File: src/rtl/reg32_uart_tx_pkg.sv
// Shared constants, FSM encodings and ASCII helpers for the reg32 UART
// line reporter (8 hex digits followed by CR LF).
package reg32_uart_tx_pkg;

    localparam logic [7:0] ASCII_CR    = 8'h0D;
    localparam logic [7:0] ASCII_LF    = 8'h0A;
    localparam int         FRAME_CHARS = 10;

    localparam logic [1:0] ST_IDLE  = 2'd0;
    localparam logic [1:0] ST_START = 2'd1;
    localparam logic [1:0] ST_DATA  = 2'd2;
    localparam logic [1:0] ST_STOP  = 2'd3;

    function automatic logic [7:0] nibble_to_ascii(input logic [3:0] nib);
        logic [7:0] ch;
        if (nib < 4'd10) begin
            ch = 8'h30 + {4'h0, nib};
        end else begin
            ch = 8'h37 + {4'h0, nib};
        end
        return ch;
    endfunction

    // Character idx of the line for value: nibbles MSB first, then CR, LF.
    function automatic logic [7:0] frame_char(input logic [31:0] value, input logic [3:0] idx);
        logic [7:0] ch;
        case (idx)
            4'd0:    ch = nibble_to_ascii(value[31:28]);
            4'd1:    ch = nibble_to_ascii(value[27:24]);
            4'd2:    ch = nibble_to_ascii(value[23:20]);
            4'd3:    ch = nibble_to_ascii(value[19:16]);
            4'd4:    ch = nibble_to_ascii(value[15:12]);
            4'd5:    ch = nibble_to_ascii(value[11:8]);
            4'd6:    ch = nibble_to_ascii(value[7:4]);
            4'd7:    ch = nibble_to_ascii(value[3:0]);
            4'd8:    ch = ASCII_CR;
            4'd9:    ch = ASCII_LF;
            default: ch = ASCII_LF;
        endcase
        return ch;
    endfunction

endpackage

File: src/rtl/uart_tx_byte.sv
// 8N1 byte serialiser. oREADY rises in the last cycle of the stop bit so a
// new byte can follow with no idle gap.
module uart_tx_byte
    import reg32_uart_tx_pkg::*;
#(
    parameter int CLKS_PER_BIT = 434
) (
    input  logic       iCLK,
    input  logic       iRST,
    input  logic [7:0] iDATA,
    input  logic       iVALID,
    output logic       oREADY,
    output logic       oTX
);

    localparam int TW = (CLKS_PER_BIT > 1) ? $clog2(CLKS_PER_BIT) : 1;
    localparam logic [TW-1:0] TIMER_LAST = TW'(CLKS_PER_BIT - 1);

    logic [1:0]    state_r;
    logic [TW-1:0] timer_r;
    logic [2:0]    bit_idx_r;
    logic [7:0]    shift_r;
    logic          tx_r;
    logic          bit_end_s;
    logic          ready_s;
    logic          accept_s;

    // Bit boundary detection and handshake.
    always_comb begin
        bit_end_s = (timer_r == TIMER_LAST);
        ready_s   = (state_r == ST_IDLE) || ((state_r == ST_STOP) && bit_end_s);
        accept_s  = iVALID && ready_s;
    end

    // Start/data/stop bit sequencing with a registered line output.
    always_ff @(posedge iCLK) begin
        if (iRST) begin
            state_r   <= ST_IDLE;
            timer_r   <= '0;
            bit_idx_r <= 3'd0;
            shift_r   <= 8'h00;
            tx_r      <= 1'b1;
        end else if (accept_s) begin
            state_r   <= ST_START;
            timer_r   <= '0;
            bit_idx_r <= 3'd0;
            shift_r   <= iDATA;
            tx_r      <= 1'b0;
        end else begin
            case (state_r)
                ST_IDLE: begin
                    timer_r <= '0;
                    tx_r    <= 1'b1;
                end
                ST_START: begin
                    if (bit_end_s) begin
                        state_r   <= ST_DATA;
                        timer_r   <= '0;
                        bit_idx_r <= 3'd0;
                        tx_r      <= shift_r[0];
                    end else begin
                        timer_r <= timer_r + TW'(1);
                    end
                end
                ST_DATA: begin
                    if (bit_end_s) begin
                        timer_r <= '0;
                        if (bit_idx_r == 3'd7) begin
                            state_r <= ST_STOP;
                            tx_r    <= 1'b1;
                        end else begin
                            bit_idx_r <= bit_idx_r + 3'd1;
                            shift_r   <= {1'b0, shift_r[7:1]};
                            tx_r      <= shift_r[1];
                        end
                    end else begin
                        timer_r <= timer_r + TW'(1);
                    end
                end
                ST_STOP: begin
                    if (bit_end_s) begin
                        state_r <= ST_IDLE;
                        timer_r <= '0;
                    end else begin
                        timer_r <= timer_r + TW'(1);
                    end
                    tx_r <= 1'b1;
                end
                default: begin
                    state_r <= ST_IDLE;
                    timer_r <= '0;
                    tx_r    <= 1'b1;
                end
            endcase
        end
    end

    assign oREADY = ready_s;
    assign oTX    = tx_r;

endmodule

File: src/rtl/reg32_uart_tx.sv
// Reports iREG32 as an ASCII hex line over UART, on change or on iSEND.
// The first character is handed to the serialiser on the trigger edge itself.
module reg32_uart_tx
    import reg32_uart_tx_pkg::*;
#(
    parameter int CLKS_PER_BIT   = 434,
    parameter bit SEND_ON_CHANGE = 1'b1
) (
    input  logic        iCLK,
    input  logic        iRST,
    input  logic [31:0] iREG32,
    input  logic        iSEND,
    output logic        oTX,
    output logic        oBUSY,
    output logic        oDONE
);

    localparam logic [3:0] LAST_CHAR = 4'(FRAME_CHARS - 1);

    logic        busy_r;
    logic        done_r;
    logic [3:0]  char_idx_r;
    logic [31:0] snap_r;
    logic [31:0] last_r;

    logic        changed_s;
    logic        trigger_s;
    logic        advance_s;
    logic        frame_end_s;
    logic        byte_valid_s;
    logic [7:0]  byte_data_s;
    logic        byte_ready_s;

    // Trigger qualification and next-character selection.
    always_comb begin
        changed_s    = (SEND_ON_CHANGE == 1'b1) && (iREG32 != last_r);
        trigger_s    = !busy_r && (iSEND || changed_s);
        advance_s    = busy_r && byte_ready_s && (char_idx_r < LAST_CHAR);
        frame_end_s  = busy_r && byte_ready_s && (char_idx_r == LAST_CHAR);
        byte_valid_s = trigger_s || advance_s;
        if (trigger_s) begin
            byte_data_s = frame_char(iREG32, 4'd0);
        end else begin
            byte_data_s = frame_char(snap_r, char_idx_r + 4'd1);
        end
    end

    // Frame state, snapshot and last-sent value.
    always_ff @(posedge iCLK) begin
        if (iRST) begin
            busy_r     <= 1'b0;
            done_r     <= 1'b0;
            char_idx_r <= 4'd0;
            snap_r     <= 32'h0;
            last_r     <= 32'h0;
        end else begin
            done_r <= frame_end_s;
            if (trigger_s) begin
                busy_r     <= 1'b1;
                char_idx_r <= 4'd0;
                snap_r     <= iREG32;
                last_r     <= iREG32;
            end else if (advance_s) begin
                char_idx_r <= char_idx_r + 4'd1;
            end else if (frame_end_s) begin
                busy_r <= 1'b0;
            end else begin
                busy_r <= busy_r;
            end
        end
    end

    uart_tx_byte #(
        .CLKS_PER_BIT(CLKS_PER_BIT)
    ) u_byte (
        .iCLK   (iCLK),
        .iRST   (iRST),
        .iDATA  (byte_data_s),
        .iVALID (byte_valid_s),
        .oREADY (byte_ready_s),
        .oTX    (oTX)
    );

    assign oBUSY = busy_r;
    assign oDONE = done_r;

endmodule

File: config.mk
export PLATFORM = ihp-sg13g2
export DESIGN_NAME = reg32_uart_tx
export DESIGN_NICKNAME = d
export VERILOG_FILES = /design/src/rtl/reg32_uart_tx_pkg.sv /design/src/rtl/uart_tx_byte.sv /design/src/rtl/reg32_uart_tx.sv
export SDC_FILE = /design/constraint.sdc
export NUM_CORES = 1
export LEC_CHECK = 0
export ABC_AREA = 1
export BUFFER_PORTS_ARGS = -buffer_cell sg13g2_buf_2
export CORE_MARGIN = 25
export CORE_UTILIZATION = 45
export DETAILED_ROUTE_END_ITERATION = 10
export PLACE_DENSITY = 0.65
export SYNTH_ARGS = -nofsm -noshare
export SYNTH_HDL_FRONTEND = slang
export SYNTH_HIERARCHICAL = 1
export SYNTH_SLANG_ARGS = --single-unit
File: constraint.sdc
create_clock -name iCLK -period 1.6 [get_ports iCLK]
set_input_delay 0.16 -clock iCLK [delete_from_list [all_inputs] [get_ports iCLK]]
set_output_delay 0.16 -clock iCLK [all_outputs]
set_load 0.1 [all_outputs]
==> metrics, run 1 <==
status=complete, but fails checks; failing checks=fanout limit; GP Congestion=0.473; final period utilization=94.5%; crit-path cells=nor2_1, nor2_2, nand2_2, nor2_2, nand2_2, nor2_2, nand3_1, nand2_2, buf_8, buf_8, o21ai_1, inv_1, nand4_1, nand2_1, a21oi_1; Crit. End Element=flip-flop; DRT iter0 DRCs=226; Post-DP Area=9310 um2; Metal4 wire len=~920 um; Syn Inst Count=699; Hold Path Stages=3; Die W=around 190 um; area growth from synthesis to layout=19.6%; CP max stage cell=dfrbpq_2; Clock Skew=0.0106 ns; synthesized area per cell=roughly 12 um2; Crit path depth=15; H-tree Lvls=4; Post-Place Cells=822; number of synthesized register bits=around 60; fmax=0.662 GHz; Final Critical Period=1.51 ns; drt wl/cell=20.8 um; detailed placement HPWL=14500 um; Slew headroom=88.4%; hold violation total from the final report=0; # fillers=1119; CTS clk-pin slew, worst paths=0.04 ns; PortBufs=37; DIE AREA=roughly 35000 um2; CTS tree=done; Max Cap Viol=0; class of the worst hold path=in -> reg; Mapped Area=8520 um2; max-slew violation count=0; max incr delay on CP=0.21 ns; largest net degree at the start of global routing=17; initial antenna violation count=0; crit start category=flip-flop; Seq. cell area=3030 um2; Reg2Reg Depth=15; via count=4800; Placement Rows=36; TritonCTS buffer count=17; Leak=between 0.5 and 0.6 uW; GRT Total Usage=~7%; I/O pins=38; Core Region=18600 um2; power density cells=around 480 nW/um2; layout cell share with drive strength beyond 1=between 20 and 25%; register area share after synthesis=35.1%; Yosys cell types=35; die height=188 um; clk buf depth=2; Worst-Skew Late Latency=between 0.3 and 0.4 ns; vias in the first global route=4628; final WL=18200 um; post-route cell area=a little over 10000 um2; Worst EP required=1.81 ns; gr ovfl total=0; CP max FO=7; # diodes=0; Well Taps=0; Avg Vias per Cell=5.49; critical path type=reg -> reg; area share of the largest cell type after synthesis=35.1%; Worst VDD drop=53.4 mV; Slew @ Worst Pin=0.290 ns; area of the multi-input gates=4650 um2; worst path bufs/invs=3; Worst EP arrival=1.73 ns; Routed Antenna Nets=0; Pre-antenna DRT Iters=5; Synth area leader=dfrbpq_1; clock root buffer master=buf_4; Crit path max-delay family=simple AND/OR/NAND/NOR gates; max-fanout violation count=1; first-pass GRT wire length=28500 um; Metal3 routed wirelength=7500 um; Final setup viols=0; Metal2 WL=9750 um; Initial Utilization=approximately 46%; unrepaired setup endpoints after global routing=true; detailed-route DRC error count=0; final std cells w/o fill=between 800 and 900; Synth area leaders=dfrbpq_1, nor2_1, nand2_1, nand3_1, inv_1; Syn. warnings=4; Nets=897; number of clock sinks=61
## state kept, by name (all words and copies together), names as in the netlist
| signal | count |
|---|---|
| oBUSY | 1 |
| u_byte/bit_idx_r | 3 |
| u_byte/state_r | 2 |
| oDONE | 1 |
| u_byte/timer_r | 9 |
| last_r | 32 |
| char_idx_r | 4 |
| u_byte/oTX | 1 |
| u_byte/shift_r | 8 |
## logic make-up (layout without fill, tap and decap cells)
| family | after synthesis | count (layout) | share of synthesized area (%) |
|---|---|---|---|
| AO/OA/AOI/OAI | 55 | 55 | 6.15 |
| XOR/XNOR | 18 | 18 | 3.07 |
| other | 3 | 62 | 0.256 |
| flip-flops | 61 | 61 | 35.1 |
| multiplexers | 1 | 1 | 0.213 |
| buffers and inverters | 115 | 231 | 11.6 |
| AND/OR/NAND/NOR | 446 | 446 | 43.6 |
## worst register-to-register path, delay by kind of cell (launching register included)
kind,cells,stage delay (ns)
AOI/OAI and AO/OA,2,0.12
buffers and inverters,3,0.22
DFF,1,0.21
and+or+nand+nor,10,0.85
## Yosys cell counts
library cell and count:
nor2_2 15, buf_8 6, nor3_1 27, inv_2 23
nand3b_1 15, tiehi 2, dfrbpq_1 61, o21ai_1 25
xor2_1 4, a22oi_1 2, a21oi_1 24, nor4_1 2
tielo 1, nor2b_1 8, nand2_1 133, nand2b_1 5
nor2_1 142, xnor2_1 14, inv_4 5, inv_1 57
and3_1 1, buf_16 2, buf_4 8, nand4_1 15
nand3_1 62, nor2b_2 3, or2_1 1, a221oi_1 2
nor3_2 3, mux2_1 1, and2_1 4, buf_1 8
a21oi_2 2, nand2_2 10, buf_2 6
## per-layer routing
metal / vias to the layer above / part of all wire, % / track usage [%]
Metal4: 7 / 5.0 / 0.0994
Metal3: 141 / 41 / 10.5
Metal5: - / 0.25 / 0
Metal2: 2114 / 54 / 17.9
Metal1: 2538 / - / -
## final timing paths
path                          start                 to  slack (ns)
setup / recovery         last_r[23]  u_byte/shift_r[6]        0.09
hold / removal           iREG32[31]         last_r[31]        0.05
setup reg to reg         last_r[23]  u_byte/shift_r[6]        0.09
hold reg to reg   u_byte/timer_r[0]  u_byte/timer_r[0]        0.27
## per-stage QoR
| stage | total power, uW | setup TNS (ns) | hold WS (ns) | setup WS, ns | utilization [%] |
|---|---|---|---|---|---|
| 5_1_grt | 5180 | -0.147 | 0.0304 | -0.0245 | 54.7 |
| 3_5_place_dp | 3490 | -2.33 | 0.278 | -0.133 | 50.0 |
| 2_1_floorplan | 3260 | 0 | 0.213 | 0.0126 | - |
| 3_3_place_gp | 3450 | -2.15 | 0.275 | -0.124 | 50.0 |
| 6_report | 4920 | 0 | 0.0460 | 0.0885 | 54.7 |
| 4_1_cts | 4860 | 0 | 0.0275 | 0.0109 | 52.9 |
## power breakdown
| group | switching, uW | total, uW | internal, uW |
|---|---|---|---|
| registers | 99.7 | 2430 | 2330 |
| clock network | 497 | 1330 | 835 |
| logic | 702 | 1150 | 452 |
| total | 1300 | 4920 | 3620 |
## what timing repair did
action                                  in CTS  in global routing
pin swaps                                    1                 27
setup buffers                                1                 20
hold endpoints to repair                     1                  0
hold buffers                                 1                  0
endpoints found under the setup margin      34                 31
gates cloned                                 0                  0
gates resized for setup                     11                 57
## cell type report
type | count | share of cell area, %
Clock inverter | 3 | 0.160
Timing Repair Buffer | 115 | 10.1
Clock buffer | 28 | 4.63
Inverter | 85 | 5.32
Sequential cell | 61 | 29.8
Tie cell | 62 | 4.42
Multi-Input combinational cell | 520 | 45.6
## layout by cell type (no fill, tap or decap), types with 5 or more instances in the layout
cell	synthesis	routed
a21oi_1	24	21
a21oi_2	2	5
buf_1	8	70
buf_2	6	46
buf_4	8	6
buf_8	6	20
dfrbpq_1	61	36
dfrbpq_2	0	25
inv_1	57	58
inv_2	23	23
inv_4	5	7
nand2_1	133	124
nand2_2	10	19
nand2b_1	5	5
nand3_1	62	62
nand3b_1	15	15
nand4_1	15	15
nor2_1	142	124
nor2_2	15	33
nor2b_1	8	6
nor2b_2	3	5
nor3_1	27	26
o21ai_1	25	25
tiehi	2	61
xnor2_1	14	14
No activity file was read; power rests on OpenSTA's default activity.
==> run 2, diff against run 1 <==
- CORE_UTILIZATION: 45 -> 55
- PLACE_DENSITY: 0.65 -> 0.78
- REMOVE_ABC_BUFFERS: not set -> 1
==> metrics, run 2 (same netlist as run 1, synthesis figures left out) <==
Sw Pwr=1250 uW (was 1300 uW); layout cell share with drive strength beyond 1=20.9% (was 22.1%); DRT iter0 DRCs=330 (was 226); detailed-route DRC error count=0 (unchanged); Crit. End Element=flip-flop (unchanged); Seq. cell area=3030 um2 (unchanged); I/O pins=38 (unchanged); Post-CTS Hold Buffers=0 (was 1); gr ovfl total=0 (unchanged); # diodes=0 (unchanged); Crit path max-delay family=simple AND/OR/NAND/NOR gates (unchanged); max-slew violation count=0 (unchanged); Die W=174 um (was 188 um); H-tree Lvls=4 (unchanged); via count=4846 (was 4800); Sw Share=26.2% (was 26.4%); setup ws final=0.0358 ns (was 0.0885 ns); most frequent CP cell=nand2_1; GP Congestion=0.506 (was 0.473); crit start category=flip-flop (unchanged); status=complete, but fails checks (unchanged); failing checks=fanout limit (unchanged); worst path bufs/invs=2 (was 3); Largest regs=last_r x32, u_byte/timer_r x9, u_byte/shift_r x8 (unchanged); GRT Total Usage=7.83% (was 6.92%); max incr delay on CP=0.21 ns (about the same); number of clock sinks=61 (unchanged); Worst VDD drop=15.8 mV (was 53.4 mV); area growth from synthesis to layout=17.4% (was 19.6%); Worst EP required=1.80 ns (was 1.81 ns); pre-CTS setup slack=-0.000981 ns (was -0.133 ns); CTS clk-pin slew, worst paths=0.03 ns (was 0.04 ns); Core Region=15000 um2 (was 18600 um2); fmax=0.639 GHz (was 0.662 GHz); # fillers=800 (was 1119); Final Critical Period=1.56 ns (was 1.51 ns); clk buf depth=2 (unchanged); Routed Antenna Nets=0 (unchanged); Clock power frac=25.6% (was 27.1%); DIE AREA=30400 um2 (was 35200 um2); worst r2r src=last_r[21] (was last_r[23]); overall power=4750 uW (was 4920 uW); final period utilization=97.8% (was 94.5%); Worst-Skew Late Latency=0.33 ns (was 0.34 ns); crit-path cells=buf_1, o21ai_1, nand2b_2, nand2_1, nand2_1, nand2_1, nor3_1, nand2_1, nor2b_1, nor2b_1, inv_1, nand4_1, nand2_1, a21oi_1 (was nor2_1, nor2_2, nand2_2, nor2_2, nand2_2, nor2_2, nand3_1, nand2_2, buf_8, buf_8, o21ai_1, inv_1, nand4_1, nand2_1, a21oi_1); max-fanout violation count=1 (unchanged); TritonCTS buffer count=17 (unchanged); Nets=896 (was 897); CP Launch Point=last_r[21] (was last_r[23]); CP max FO=4 (was 7); first-pass GRT wire length=27800 um (was 28500 um); final WL=17700 um (was 18200 um); initial antenna violation count=0 (unchanged); Final setup viols=0 (unchanged); class of the worst hold path=in -> reg (unchanged); die height=174 um (was 188 um); Initial Utilization=56.9% (was 45.8%); commonest non-fill, non-tap cell in the layout=nor2_1; hold violation total from the final report=0 (unchanged); Slew @ Worst Pin=0.306 ns (was 0.290 ns); Total Neg Setup Slack=0 ns (unchanged); Well Taps=0 (unchanged); power density cells=475 nW/um2 (was 483 nW/um2); Placement Rows=32 (was 36); max reg flops=32 (unchanged); commonest non-fill, non-tap cells in the layout=nor2_1, nand2_1, buf_1, nand3_1, tiehi (unchanged); PortBufs=37 (unchanged); largest net degree at the start of global routing=17 (unchanged); drt wl/cell=20.6 um (was 20.8 um); detailed placement HPWL=14000 um (was 14500 um); clock root buffer master=buf_4 (unchanged); critical path type=reg -> reg (unchanged); CP max stage cell=dfrbpq_2 (unchanged); worst hold start=iREG32[30] (was iREG32[31]); sequential share of power=51.1% (was 49.4%); Max Cap Viol=0 (unchanged); Worst EP arrival=1.77 ns (was 1.73 ns); Avg Vias per Cell=5.62 (was 5.49); Slew headroom=87.8% (was 88.4%); vias in the first global route=4545 (was 4628); area of the multi-input gates=4620 um2 (was 4650 um2); Pre-antenna DRT Iters=5 (unchanged); Largest Register=last_r (unchanged); Combinational Power Share=23.3% (was 23.5%); Leak=0.358 uW (was 0.567 uW); WHS=0.0538 ns (was 0.0460 ns); Clock Skew=0.00556 ns (was 0.0106 ns); P_int=3510 uW (was 3620 uW); CTS tree=done (unchanged)
-- run 2: cell count changes in the layout (fill, tap and decap cells not counted), sizes merged --
cell,previous run,this run
dlygate4sd3,1,0
buf,142,131
-- run 2: final timing paths --
check                                         end  slack, ns  cells after the start
worst max-delay path            u_byte/shift_r[0]       0.04                     14
worst min-delay path                   last_r[30]       0.05                      3
worst min register to register  u_byte/timer_r[0]       0.29                      1
worst max register to register  u_byte/shift_r[0]       0.04                     14
-- run 2: cell type report --
cell class                 count  area share, %
multi-input combinational    520           46.1
sequential                    61           30.3
timing repair buffer         114           9.47
inverter                      85           5.49
tie                           62           4.50
clock buffer                  17           3.92
clock inverter                 3          0.163
-- run 2: through the flow --
| stage | instance area [um2] | cells | util [%] |
|---|---|---|---|
| floorplan | 8490 | 728 | - |
| global placement | 9230 | 820 | 61.6 |
| detailed placement | 9230 | 820 | 61.6 |
| CTS | 9640 | 840 | 64.3 |
| global route | 10000 | 862 | 66.8 |
| finish | 10000 | 862 | 66.8 |
-- run 2: worst reg2reg max path, stage delays in order (launching register included) --
cell      delay, ns
dfrbpq_2       0.21
buf_1          0.10
o21ai_1        0.17
nand2b_2       0.15
nand2_1        0.05
nand2_1        0.04
nand2_1        0.08
nor3_1         0.10
nand2_1        0.08
nor2b_1        0.09
nor2b_1        0.06
inv_1          0.03
nand4_1        0.15
nand2_1        0.08
a21oi_1        0.06
-- run 2: per-layer routing --
metal,vias up,wire [um],track usage [%]
Metal1,2522,-,-
Metal3,217,6920,10.8
Metal4,0,1200,0.160
Metal5,-,0,0
Metal2,2107,9610,21.7
-- run 2: power by group through the flow --
stage	combinational [uW]	sequential [uW]	clock, uW
2_1_floorplan	659	2450	0
3_3_place_gp	977	2430	0
3_5_place_dp	1000	2440	0
4_1_cts	1010	2420	1250
5_1_grt	1230	2440	1320
6_report	1110	2430	1220
-- run 2: what timing repair did --
action | CTS | global route
setup endpoints to repair | 7 | 26
gates cloned | 0 | 0
resized for setup | 1 | 66
pin swaps | 0 | 28
endpoints found under the hold margin | 0 | 0
setup buffers | 0 | 22
